[config.mk]
export PLATFORM = asap7
export DESIGN_NAME = mem_stage
export DESIGN_NICKNAME = d
export VERILOG_FILES = /design/src/rtl/mem_pkg.sv /design/src/rtl/mem_align.sv /design/src/rtl/mem_stage.sv
export SDC_FILE = /design/constraint.sdc
export NUM_CORES = 1
export LEC_CHECK = 0
export ABC_CLOCK_PERIOD_IN_PS = 1050
export BUFFER_PORTS_ARGS = -buffer_cell BUFx2_ASAP7_75t_R
export CAP_MARGIN = 15
export CELL_PAD_IN_SITES_DETAIL_PLACEMENT = 0
export CELL_PAD_IN_SITES_GLOBAL_PLACEMENT = 1
export CORE_MARGIN = 0.5
export CORE_UTILIZATION = 43
export CORNER = WC
export DETAILED_ROUTE_END_ITERATION = 12
export GPL_TIMING_DRIVEN = 1
export PLACE_DENSITY_LB_ADDON = 0.2
export SYNTH_ARGS = -nofsm -noshare
export SYNTH_HDL_FRONTEND = slang
export SYNTH_HIERARCHICAL = 1
export SYNTH_MINIMUM_KEEP_SIZE = 0
export SYNTH_SLANG_ARGS = --single-unit
[constraint.sdc]
# times in ps, capacitances in fF
create_clock -name clock -period 1050 [get_ports clock]
set_clock_uncertainty 10 [all_clocks]
set_input_delay 210 -clock clock [delete_from_list [all_inputs] [get_ports clock]]
set_output_delay 210 -clock clock [all_outputs]
set_load 1 [all_outputs]
[src/rtl/mem_pkg.sv]
// Shared definitions for the memory stage: FSM state encoding, byte-enable
// patterns and the default access timeout.
package mem_pkg;

   typedef enum logic {
      IDLE = 1'b0,
      BUSY = 1'b1
   } state_e;

   localparam logic [3:0] BE_WORD = 4'b1111;
   localparam logic [3:0] BE_B0   = 4'b0001;
   localparam logic [3:0] BE_B1   = 4'b0010;
   localparam logic [3:0] BE_B2   = 4'b0100;
   localparam logic [3:0] BE_B3   = 4'b1000;

   localparam int TIMEOUT_DEF = 16;

endpackage

[src/rtl/mem_align.sv]
// Lane steering for the data-memory port (purely combinational).
//   Store side: st_word_i/st_off_i/st_data_i -> st_be_o, st_wdata_o
//               (word: all lanes; byte: one lane, data replicated 4x).
//   Load side : ld_word_i/ld_off_i/ld_rdata_i -> ld_data_o
//               (word: passthrough; byte: selected lane zero-extended).
module mem_align
   import mem_pkg::*;
(
   input  logic        st_word_i,
   input  logic [1:0]  st_off_i,
   input  logic [31:0] st_data_i,
   output logic [3:0]  st_be_o,
   output logic [31:0] st_wdata_o,
   input  logic        ld_word_i,
   input  logic [1:0]  ld_off_i,
   input  logic [31:0] ld_rdata_i,
   output logic [31:0] ld_data_o
);

   always_comb begin
      st_be_o    = BE_WORD;
      st_wdata_o = st_data_i;
      if (!st_word_i) begin
         unique case (st_off_i)
            2'd0: st_be_o = BE_B0;
            2'd1: st_be_o = BE_B1;
            2'd2: st_be_o = BE_B2;
            2'd3: st_be_o = BE_B3;
         endcase
         // Replicating the byte lets memory pick it up on whichever lane is enabled.
         st_wdata_o = {4{st_data_i[7:0]}};
      end
   end

   always_comb begin
      ld_data_o = ld_rdata_i;
      if (!ld_word_i) begin
         ld_data_o = '0;
         unique case (ld_off_i)
            2'd0: ld_data_o[7:0] = ld_rdata_i[7:0];
            2'd1: ld_data_o[7:0] = ld_rdata_i[15:8];
            2'd2: ld_data_o[7:0] = ld_rdata_i[23:16];
            2'd3: ld_data_o[7:0] = ld_rdata_i[31:24];
         endcase
      end
   end

endmodule

[src/rtl/mem_stage.sv]
// MEM pipeline stage: consumes EX/MEM fields, runs data-memory accesses over
// a req/ack handshake and drives the MEM/WB register.
//   EX/MEM in : memRead, memWrite, word, memToReg, regWrite, result, readData2, rd
//   Upstream  : stall (high while an access is outstanding)
//   Memory    : mem_req, mem_we, mem_addr, mem_be, mem_wdata / mem_ack, mem_rdata
//   MEM/WB out: wb_regWrite, wb_memToReg, wb_rd, wb_result, wb_readData
//   err       : one-cycle pulse on misaligned access or timeout abort
module mem_stage
   import mem_pkg::*;
#(
   parameter int MEM_AW  = 10,
   parameter int TIMEOUT = TIMEOUT_DEF
) (
   input  logic              clock,
   input  logic              reset,
   input  logic              memRead,
   input  logic              memWrite,
   input  logic              word,
   input  logic              memToReg,
   input  logic              regWrite,
   input  logic [31:0]       result,
   input  logic [31:0]       readData2,
   input  logic [4:0]        rd,
   output logic              stall,
   output logic              mem_req,
   output logic              mem_we,
   output logic [MEM_AW-1:0] mem_addr,
   output logic [3:0]        mem_be,
   output logic [31:0]       mem_wdata,
   input  logic              mem_ack,
   input  logic [31:0]       mem_rdata,
   output logic              wb_regWrite,
   output logic              wb_memToReg,
   output logic [4:0]        wb_rd,
   output logic [31:0]       wb_result,
   output logic [31:0]       wb_readData,
   output logic              err
);

   // Wide enough to hold TIMEOUT-1 for any TIMEOUT >= 1.
   localparam int CW = $clog2(TIMEOUT + 1);

   state_e        state_q, state_d;
   logic [CW-1:0] cnt_q, cnt_d;

   // Holding registers for the access in flight.
   logic          we_q, we_d;
   logic          hword_q, hword_d;
   logic [3:0]    be_q, be_d;
   logic [31:0]   wdata_q, wdata_d;
   logic [4:0]    hrd_q, hrd_d;
   logic          hm2r_q, hm2r_d;
   logic          hrw_q, hrw_d;
   logic [31:0]   hres_q, hres_d;

   // MEM/WB register.
   logic          wb_rw_q, wb_rw_d;
   logic          wb_m2r_q, wb_m2r_d;
   logic [4:0]    wb_rd_q, wb_rd_d;
   logic [31:0]   wb_res_q, wb_res_d;
   logic [31:0]   wb_rdata_q, wb_rdata_d;
   logic          err_q, err_d;

   logic [3:0]    st_be;
   logic [31:0]   st_wdata;
   logic [31:0]   ld_data;
   logic          access, misaligned;

   mem_align u_align (
      .st_word_i  (word),
      .st_off_i   (result[1:0]),
      .st_data_i  (readData2),
      .st_be_o    (st_be),
      .st_wdata_o (st_wdata),
      .ld_word_i  (hword_q),
      .ld_off_i   (hres_q[1:0]),
      .ld_rdata_i (mem_rdata),
      .ld_data_o  (ld_data)
   );

   assign access     = memRead | memWrite;
   assign misaligned = word & (result[1:0] != 2'b00);

   always_comb begin
      state_d    = state_q;
      cnt_d      = cnt_q;
      we_d       = we_q;
      hword_d    = hword_q;
      be_d       = be_q;
      wdata_d    = wdata_q;
      hrd_d      = hrd_q;
      hm2r_d     = hm2r_q;
      hrw_d      = hrw_q;
      hres_d     = hres_q;
      wb_rw_d    = wb_rw_q;
      wb_m2r_d   = wb_m2r_q;
      wb_rd_d    = wb_rd_q;
      wb_res_d   = wb_res_q;
      wb_rdata_d = wb_rdata_q;
      err_d      = 1'b0;

      unique case (state_q)
         IDLE: begin
            if (!access || misaligned) begin
               // Passthrough, or a killed access that retires without writeback.
               wb_rw_d    = regWrite & ~access;
               wb_m2r_d   = memToReg;
               wb_rd_d    = rd;
               wb_res_d   = result;
               wb_rdata_d = '0;
               err_d      = access;
            end else begin
               // memWrite wins when both request bits are set.
               we_d    = memWrite;
               hword_d = word;
               be_d    = st_be;
               wdata_d = st_wdata;
               hrd_d   = rd;
               hm2r_d  = memToReg;
               hrw_d   = regWrite;
               hres_d  = result;
               cnt_d   = '0;
               wb_rw_d = 1'b0;
               state_d = BUSY;
            end
         end
         BUSY: begin
            wb_rw_d = 1'b0;
            if (mem_ack) begin
               // Ack has priority over a coincident timeout.
               wb_rw_d    = hrw_q;
               wb_m2r_d   = hm2r_q;
               wb_rd_d    = hrd_q;
               wb_res_d   = hres_q;
               wb_rdata_d = we_q ? 32'd0 : ld_data;
               state_d    = IDLE;
            end else if (cnt_q == CW'(TIMEOUT - 1)) begin
               err_d   = 1'b1;
               state_d = IDLE;
            end else begin
               cnt_d = cnt_q + CW'(1);
            end
         end
      endcase
   end

   always_ff @(posedge clock or posedge reset) begin
      if (reset) begin
         state_q    <= IDLE;
         cnt_q      <= '0;
         we_q       <= 1'b0;
         hword_q    <= 1'b0;
         be_q       <= '0;
         wdata_q    <= '0;
         hrd_q      <= '0;
         hm2r_q     <= 1'b0;
         hrw_q      <= 1'b0;
         hres_q     <= '0;
         wb_rw_q    <= 1'b0;
         wb_m2r_q   <= 1'b0;
         wb_rd_q    <= '0;
         wb_res_q   <= '0;
         wb_rdata_q <= '0;
         err_q      <= 1'b0;
      end else begin
         state_q    <= state_d;
         cnt_q      <= cnt_d;
         we_q       <= we_d;
         hword_q    <= hword_d;
         be_q       <= be_d;
         wdata_q    <= wdata_d;
         hrd_q      <= hrd_d;
         hm2r_q     <= hm2r_d;
         hrw_q      <= hrw_d;
         hres_q     <= hres_d;
         wb_rw_q    <= wb_rw_d;
         wb_m2r_q   <= wb_m2r_d;
         wb_rd_q    <= wb_rd_d;
         wb_res_q   <= wb_res_d;
         wb_rdata_q <= wb_rdata_d;
         err_q      <= err_d;
      end
   end

   assign stall       = (state_q == BUSY);
   assign mem_req     = (state_q == BUSY);
   assign mem_we      = we_q;
   assign mem_addr    = hres_q[MEM_AW+1:2];
   assign mem_be      = be_q;
   assign mem_wdata   = wdata_q;
   assign wb_regWrite = wb_rw_q;
   assign wb_memToReg = wb_m2r_q;
   assign wb_rd       = wb_rd_q;
   assign wb_result   = wb_res_q;
   assign wb_readData = wb_rdata_q;
   assign err         = err_q;

endmodule

==> results of run 1 <==
## final cells by class
| cell class | count | area (µm²) | area share, % |
|---|---|---|---|
| tie cells | 155 | 6.780 | 4.712 |
| clock buffers | 19 | 3.645 | 2.533 |
| multi-input cells | 460 | 44.24 | 30.75 |
| well taps | 120 | 3.499 | 2.432 |
| clock inverters | 13 | 2.770 | 1.925 |
| repair buffers | 237 | 17.44 | 12.12 |
| flip-flops and latches | 155 | 58.76 | 40.84 |
| inverters | 152 | 6.751 | 4.692 |
## cell usage after synthesis
cell type / instances / area (µm²)
OR3x1: 73 / 6.386
OR4x2: 2 / 0.2333
AND2x2: 42 / 3.674
OA211x2: 39 / 4.549
OA221x2: 8 / 1.866
AO21x1: 107 / 9.360
INVx2: 2 / 0.1166
OR2x2: 4 / 0.3499
OAI21x1: 5 / 0.5832
BUFx3: 3 / 0.2624
AND3x1: 33 / 2.887
NOR2x1: 3 / 0.2624
XNOR2x2: 1 / 0.1604
NAND2x1: 51 / 4.461
OA22x2: 1 / 0.1458
DFFASRHQNx1: 155 / 58.76
BUFx2: 69 / 5.030
INVx1: 150 / 6.561
AO32x1: 1 / 0.1166
BUFx4f: 1 / 0.1166
OR4x1: 8 / 0.8165
OA21x2: 82 / 8.369
TIEHIx1: 1 / 0.04374
BUFx6f: 7 / 1.021
## per-layer routing
metal  up-vias  share of wire, %
M3         543                47
M1        3254                 -
M4         140               9.7
M5           0               3.7
M6           0                 0
M7           -                 0
M2        4798                39
## worst max-delay path, cell delays in order
cell	delay (ps)
BUFx2	85
OA21x2	139
OA21x2	139
BUFx2	131
AND3x1	64
AO21x1	26
## per-stage QoR
| step | power, µW | worst slack (ps) | hold WS, ps | std cells |
|---|---|---|---|---|
| after floorplan | 329.9 | 87.94 | 80.60 | 1002 |
| after global placement | 372.2 | 194.4 | 86.41 | 1279 |
| after detailed placement | 373.0 | 187.5 | 87.34 | 1279 |
| after CTS | 497.9 | 310.1 | 87.05 | 1311 |
| after global routing | 512.6 | 283.5 | 90.42 | 1311 |
| final | 494.3 | 309.8 | 88.23 | 1311 |
## kinds of logic (layout without fill, tap and decap cells)
logic type,count (synthesis),in the layout
flops,155,155
buf+inv,232,421
other cells,1,155
compound gates,243,243
xor+xnor,1,1
simple gates,216,216
## state kept, by name, summed over array words and instances, names as in the netlist
register,flops
mem_we,1
cnt_q,5
hres_q,32
hword_q,1
wb_result,32
wb_regWrite,1
mem_wdata,32
err,1
wb_memToReg,1
wb_readData,32
wb_rd,5
mem_req,1
hrd_q,5
hm2r_q,1
mem_be,4
hrw_q,1
## power breakdown
| part | internal, µW | total, µW | switching (µW) |
|---|---|---|---|
| sequential | 171 | 187 | 15.6 |
| clock | 63.7 | 125 | 61.3 |
| combinational | 91.8 | 182 | 89.1 |
| total | 327 | 494 | 166 |
## path summary, 6_finish.rpt
| path | slack, ps | end |
|---|---|---|
| worst max-delay path | 310 | wb_readData[27] |
| worst min-delay path | 88 | cnt_q[1] |
| worst max register to register | 460 | wb_readData[27] |
| worst min register to register | 88 | cnt_q[1] |
| max in group asynchronous | 666 | wb_readData[15] |
| min in group asynchronous | 127 | hrd_q[2] |
==> impl_metrics.tcl, run 1 <==
set metrics [dict create \
    status "finished clean" \
    grtUsageTotal_pct 10.10 \
    critPathLaunch "word" \
    postSynthAreaPerCell_um2 0.1369 \
    post-cts-setup-buffer-count 0 \
    startpoint_type "input port" \
    fillers 1584 \
    fmax_ghz 1.351 \
    grt_util_m2_pct 24.55 \
    tightest_slew_ps 289.0 \
    synth-seq-area-share_pct 50.60 \
    criticalPathCategory "in -> reg" \
    clock_sinks 155 \
    synth_xor_xnor_area_share_pct 0.1381 \
    grt_pass1_wl_um 3943 \
    netlist_instances 848 \
    r2r_cells 5 \
    grt_max_degree 93 \
    rows 60 \
    clk_pin_slew_ps 25 \
    reg2reg_from "mem_req" \
    rsz0062_at_grt "no" \
    setup-tns-final_ps 0 \
    grt-ovfl-total 0 \
    ir_drop_v 0.001190 \
    synth_comb_area_leader "compound AO/OA/AOI/OAI gates" \
    gp_congestion 0.5418 \
    clk_latency_ps 124 \
    dp_hpwl_um 1778 \
    finalSetupViolCount 0 \
    grt-busiest-layer "M2" \
    worst-path-max-fanout 38 \
    placed_cell_area_um2 137.5 \
    fin_util_pct 54.28 \
    layout_common_cells "BUFx2, DFFASRHQNx1, TIEHIx1" \
    synthAdderAreaFrac_pct 0 \
    synth_compound_area_share_pct 21.52 \
    wl_um 2562 \
    grt_pass1_vias 7813 \
    area_growth_pct 23.89 \
    dr.pass1.iters 3 \
    cts_buffer_depth 2 \
    leakagePower_uw 1.323 \
    cp.arrival_ps 814 \
    ant_nets 0 \
    drt_iter0_markers 197 \
    start_util_pct 43.81 \
    cts_buffers 17 \
    dieWidth_um 17.43 \
    max_cap_violations 0 \
    synth_cell_type_count 24 \
    cp-end-kind "register" \
    hp-class "reg -> reg" \
    die_h_um 17.43 \
    holdPathStages 1 \
    ys.warnings.count 33 \
    power_per_cell_area_mw_per_mm2 3436 \
    layout-drive-gt1-share_pct 38.04 \
    syn_area_um2 116.1 \
    wl_per_cell_um 1.954 \
    clockRootBuffer "BUFx4" \
    cts_tree "done" \
    dieArea_um2 303.9 \
    relSlewSlack_pct 9.686 \
    cp_data_required_time_ps 1124 \
    via_per_inst 6.663 \
    slew_viol_final 0 \
    ios 230 \
    hold_violations 0 \
    mostFrequentLayoutCell "BUFx2" \
    final_nets 1287 \
    yosys.area_share.simple_pct 16.42 \
    wl_m2_um 1008 \
    cts_hold_buffers 0 \
    via_count 8735 \
    grtUsagem3_pct 19.54 \
    htreeDepth 4 \
    cts_resized 0 \
    diodes 0 \
    final_area_um2 143.9 \
    m4_usage_pct 3.260 \
    ys_seq_elements 155 \
    port_buffers 229 \
    drc 0 \
    fin_crit_ps 740.2 \
    core-area_um2 265.1 \
    wl_m3_um 1208 \
    fin_crit_sh_pct 70.49 \
    wl_m4_um 249 \
    holdCritStartpoint "cnt_q[1]" \
]
Power figures use the tool's default switching activity.
==> inputs of run 2 (changes only) <==
--- a/config.mk
+++ b/config.mk
@@ -5,7 +5,8 @@
 export SDC_FILE = /design/constraint.sdc
 export NUM_CORES = 1
 export LEC_CHECK = 0
-export ABC_CLOCK_PERIOD_IN_PS = 1050
+export ABC_AREA = 1
+export ABC_CLOCK_PERIOD_IN_PS = 760
 export BUFFER_PORTS_ARGS = -buffer_cell BUFx2_ASAP7_75t_R
 export CAP_MARGIN = 15
 export CELL_PAD_IN_SITES_DETAIL_PLACEMENT = 0
==> constraint.sdc (replaced) <==
# times in ps, capacitances in fF
create_clock -name clock -period 760 [get_ports clock]
set_clock_uncertainty 10 [all_clocks]
set_input_delay 152 -clock clock [delete_from_list [all_inputs] [get_ports clock]]
set_output_delay 152 -clock clock [all_outputs]
set_load 1 [all_outputs]
==> impl_metrics.tcl, run 2 <==
set metrics [dict create \
    hold_violations 0 \
    hp-class "in -> reg" \
    wl_um 2535 \
    critPathLaunch "mem_req" \
    fillers 1640 \
    dp_cells 1334 \
    clk_pin_slew_ps 28 \
    placed_cell_area_um2 142.4 \
    netlist_top_cells_area "DFFASRHQNx1, AO21x1, INVx1" \
    via_count 8817 \
    async_flop_share_pct 100.0 \
    ys_seq_elements 155 \
    dr.pass1.iters 4 \
    cp_data_required_time_ps 598 \
    cts_hold_buffers 0 \
    fin_crit_sh_pct 80.41 \
    via_per_inst 6.455 \
    mostFrequentLayoutCell "BUFx2" \
    r2r_cells 6 \
    power_per_cell_area_mw_per_mm2 4700 \
    clk_latency_ps 125 \
    netlist_top_cells_count "DFFASRHQNx1, AO21x1, INVx1, NAND2x1, BUFx2" \
    grtUsageTotal_pct 9.838 \
    port_buffers 229 \
    grt_pass1_wl_um 4044 \
    diodes 0 \
    slew_viol_final 0 \
    ir_drop_v 0.002482 \
    final_nets 1340 \
    cts_buffer_depth 2 \
    ios 230 \
    cp.arrival_ps 449 \
    cp-end-kind "output pin" \
    cp-endpoint "mem_req" \
    synth_cell_type_count 26 \
    p_total_uw 697.4 \
    grt-ovfl-total 0 \
    dieWidth_um 17.76 \
    cts_resized 0 \
    final_area_um2 148.4 \
    criticalPathCategory "reg -> out" \
    syn_area_um2 120.8 \
    grt_pass1_vias 8239 \
    ant_nets 0 \
    m4_usage_pct 3.929 \
    status "finished clean" \
    wl_per_cell_um 1.856 \
    synth_ff_type "DFFASRHQNx1" \
    rows 61 \
    cts_buffers 17 \
    die_h_um 17.76 \
    synth_top_area_cell "DFFASRHQNx1" \
    tightest_slew_ps 281.6 \
    grt-busiest-layer "M2" \
    yosysMostFrequentCell "DFFASRHQNx1" \
    grtUsagem3_pct 18.99 \
    htreeDepth 4 \
    clock_sinks 155 \
    clockRootBuffer "BUFx4" \
    worst-path-max-fanout 35 \
    area_growth_pct 22.84 \
    max_cap_violations 0 \
    grt_max_degree 86 \
    post-cts-setup-buffer-count 0 \
    synth_top_area_share_pct 48.64 \
    cts_tree "done" \
    timing.rr.end "wb_result[27]" \
    finalNonFillerCells 1366 \
    startpoint_type "register" \
    finalSetupViolCount 0 \
    reg2reg_from "mem_req" \
    grt_util_m2_pct 23.29 \
    dieArea_um2 315.4 \
    fin_util_pct 53.99 \
    layout_common_cells "BUFx2, DFFASRHQNx1, TIEHIx1" \
    core-area_um2 274.8 \
    fin_crit_ps 611.2 \
    drt_iter0_markers 149 \
    drc 0 \
    leakagePower_uw 1.367 \
    ff2ff_setup_slack_ps 213 \
    fmax_ghz 1.636 \
    ys.warnings.count 33 \
    relSlewSlack_pct 12.01 \
    netlist_instances 894 \
    synth-seq-area-share_pct 48.64 \
    rsz0062_at_grt "no" \
    layout-drive-gt1-share_pct 27.89 \
    setup-tns-final_ps 0 \
    dp_hpwl_um 1784 \
    start_util_pct 43.95 \
    postSynthAreaPerCell_um2 0.1351 \
    gp_congestion 0.5390 \
]
[run 2: changes by cell type after synthesis, sizes merged, moves of 26 or more]
| cell | change |
|---|---|
| OA21 | -55 |
| AND3 | +26 |
| OR3 | -72 |
| OAI21 | +39 |
| AND4 | +32 |
| OA211 | -39 |
| AO21 | +41 |
| NOR2 | +58 |
[run 2: how the worst min path moves through the flow]
stage,to,cells past startpoint,start
detailed placement,wb_result[9],1,wb_result[9]
CTS,hres_q[23],2,result[23]
floorplan,wb_rd[0],1,wb_rd[0]
global placement,wb_result[6],1,wb_result[6]
global route,hres_q[21],2,result[21]
finish,hres_q[21],2,result[21]
[run 2: cells by family (layout without fill, tap and decap cells)]
family                 after synthesis  in the layout  share of synthesized area (%)
flip-flops                         155            155                          48.64
AND/OR/NAND/NOR                    266            266                          20.51
buffers and inverters              228            424                          11.13
other                                1            155                        0.03621
AO/OA/AOI/OAI                      244            244                          19.69
[run 2: layer usage]
layer / vias to the layer above / wire, µm
M1: 3365 / -
M2: 4837 / 1015
M3: 488 / 1198
M4: 127 / 243
M5: 0 / 77
M6: 0 / 0
M7: - / 0
[run 2: where the power goes]
part | leakage [µW] | internal [µW] | total, µW | switching [µW]
Sequential | 0.353 | 230 | 263 | 32.4
Combinational | 0.912 | 119 | 261 | 140
Clock | 0.102 | 92.6 | 174 | 81.0
[run 2: layout make-up]
type | instances | area [µm²] | share of cell area [%]
clock inverters | 12 | 2.070 | 1.395
multi-input cells | 510 | 48.55 | 32.72
clock buffers | 20 | 3.951 | 2.663
well taps | 122 | 3.558 | 2.398
flip-flops and latches | 155 | 58.76 | 39.60
repair buffers | 243 | 17.90 | 12.07
inverters | 149 | 6.809 | 4.589
tie cells | 155 | 6.780 | 4.569
[run 2: metrics by stage]
| stage | hold slack (ps) | setup slack [ps] |
|---|---|---|
| after floorplan | 69.20 | 241.2 |
| after global placement | 72.23 | 164.3 |
| after detailed placement | 72.38 | 157.3 |
| after CTS | 45.82 | 148.1 |
| after global routing | 41.14 | 128.4 |
| final | 49.14 | 148.8 |
[run 2: critical path: stages, from the launching register on]
cell and delay (ps):
DFFASRHQNx1 135, INVx2 115, BUFx2 65
==> inputs of run 3 (changes only) <==
--- a/config.mk
+++ b/config.mk
@@ -6,13 +6,13 @@
 export NUM_CORES = 1
 export LEC_CHECK = 0
 export ABC_AREA = 1
-export ABC_CLOCK_PERIOD_IN_PS = 760
+export ABC_CLOCK_PERIOD_IN_PS = 502
 export BUFFER_PORTS_ARGS = -buffer_cell BUFx2_ASAP7_75t_R
 export CAP_MARGIN = 15
 export CELL_PAD_IN_SITES_DETAIL_PLACEMENT = 0
 export CELL_PAD_IN_SITES_GLOBAL_PLACEMENT = 1
 export CORE_MARGIN = 0.5
-export CORE_UTILIZATION = 43
+export CORE_UTILIZATION = 39
 export CORNER = WC
 export DETAILED_ROUTE_END_ITERATION = 12
 export GPL_TIMING_DRIVEN = 1
==> constraint.sdc (replaced) <==
# times in ps, capacitances in fF
create_clock -name clock -period 502 [get_ports clock]
set_clock_uncertainty 10 [all_clocks]
set_input_delay 100.4 -clock clock [delete_from_list [all_inputs] [get_ports clock]]
set_output_delay 100.4 -clock clock [all_outputs]
set_load 1 [all_outputs]
==> impl_metrics.tcl, run 3 (synthesis gave the netlist of run 2 again) <==
set metrics [dict create \
    status "finished clean" \
    holdCritStartpoint "memRead" \
    fmax_ghz 2.113 \
    die_h_um 18.60 \
    final_area_um2 150.9 \
    dp_cells 1353 \
    slew_viol_final 0 \
    cp.arrival_ps 363 \
    final_nets 1378 \
    relSlewSlack_pct 25.40 \
    ant_nets 0 \
    r2r_cells 5 \
    htreeDepth 4 \
    grtUsagem3_pct 18.60 \
    cp-end-kind "output pin" \
    fillers 1776 \
    via_per_inst 6.373 \
    fin_crit_sh_pct 94.27 \
    grt_max_degree 73 \
    dp_hpwl_um 1904 \
    grt-busiest-layer "M2" \
    pre_cts_slack_ps 51.10 \
    layout_common_cells "BUFx2, DFFASRHQNx1, TIEHIx1" \
    m4_usage_pct 2.958 \
    cts_buffer_depth 2 \
    dieWidth_um 18.60 \
    crit_family "buffers and inverters" \
    ff2ff_setup_slack_ps 65 \
    area_growth_pct 24.94 \
    leakagePower_uw 1.415 \
    clock_sinks 155 \
    cts_tree "done" \
    max_stage_delay_ps 108 \
    finalSetupViolCount 0 \
    start_util_pct 39.22 \
    via_count 8999 \
    diodes 0 \
    grtUsageTotal_pct 9.486 \
    fin_crit_ps 473.2 \
    wl_m2_um 1089 \
    wl_um 2674 \
    port_buffers 229 \
    rsz0062_at_grt "no" \
    clk_latency_ps 126 \
    crit_slowest_cell "DFFASRHQNx1" \
    setup-tns-final_ps 0 \
    reg2reg_from "mem_req" \
    criticalPathCategory "reg -> out" \
    grt_pass1_vias 8309 \
    wl_m3_um 1284 \
    hold_violations 0 \
    drc 0 \
    holdPathStages 3 \
    dr.pass1.iters 3 \
    startpoint_type "register" \
    grt_util_m2_pct 22.64 \
    layout_setup_ws_ps 28.77 \
    layout-drive-gt1-share_pct 30.03 \
    core-area_um2 308.0 \
    cts_buffers 17 \
    dieArea_um2 345.9 \
    hp-class "in -> reg" \
    timing.rr.end "mem_wdata[4]" \
    wl_m4_um 202 \
    cp_num_buf_inv 3 \
    power_per_cell_area_mw_per_mm2 7030 \
    clockRootBuffer "BUFx4" \
    worst-path-max-fanout 19 \
    wl_per_cell_um 1.894 \
    mostFrequentLayoutCell "BUFx2" \
    placed_cell_area_um2 143.7 \
    gp_congestion 0.5714 \
    drt_iter0_markers 129 \
    rows 65 \
    ir_drop_v 0.002521 \
    finalNonFillerCells 1412 \
    max_cap_violations 0 \
    cp_data_required_time_ps 392 \
    ios 230 \
    path_cells "BUFx3, INVx5, BUFx2" \
    grt_pass1_wl_um 4149 \
    grt-ovfl-total 0 \
    min_to "wb_regWrite" \
    clk_pin_slew_ps 24 \
    tightest_slew_ps 238.7 \
    post-cts-setup-buffer-count 0 \
]
[run 3: changes by cell type in the layout (fill, tap and decap cells not counted), sizes merged]
cell	delta
BUF	+39
CKINVDC	-4
INV	+3
[run 3: worst register-to-register path, delay by kind of cell (launching register included)]
kind / cells / stage delay, ps
buffers and inverters: 2 / 136
and+or+nand+nor: 1 / 98
DFF: 1 / 101
AOI/OAI and AO/OA: 2 / 60
[run 3: repair_timing]
item	in CTS	in global routing
endpoints found under the hold margin	21	6
resized for setup	2	2
pin swaps	0	0
setup endpoints to repair	2	2
hold buffers	21	6
gates cloned	0	0
[run 3: final cells by class]
| cell class | instances | area, µm² | share of cell area (%) |
|---|---|---|---|
| Sequential cell | 155 | 58.76 | 38.93 |
| Multi-Input combinational cell | 510 | 48.55 | 32.17 |
| Timing Repair Buffer | 281 | 21.02 | 13.93 |
| Inverter | 149 | 6.853 | 4.541 |
| Tie cell | 155 | 6.780 | 4.492 |
| Clock buffer | 21 | 4.155 | 2.753 |
| Tap cell | 130 | 3.791 | 2.512 |
| Clock inverter | 11 | 1.006 | 0.6666 |
[run 3: how the worst max path moves through the flow]
stage                  start             to  cells past startpoint
floorplan              reset       cnt_q[0]                      1
global placement    memWrite        hword_q                      6
detailed placement  memWrite  mem_wdata[24]                      6
CTS                  mem_req          stall                      3
global route         mem_req          stall                      3
finish               mem_req        mem_req                      3
[run 3: power breakdown]
part / switching [µW] / internal [µW]
Clock: 118 / 144
Sequential: 48.2 / 349
Combinational: 217 / 184
[run 3: stage by stage]
stage	utilization, %	hold slack (ps)	total power (µW)
after floorplan	-	69.20	707.3
after global placement	46.67	72.03	801.1
after detailed placement	46.67	72.21	803.8
after CTS	48.85	0.1072	1069
after global routing	49.00	4.720	1104
final	49.00	10.84	1061
[run 3: layer usage]
| metal | vias up | share of wire (%) |
|---|---|---|
| M7 | - | 0 |
| M5 | 0 | 3.6 |
| M6 | 0 | 0 |
| M1 | 3441 | - |
| M4 | 149 | 7.6 |
| M2 | 4960 | 41 |
| M3 | 449 | 48 |
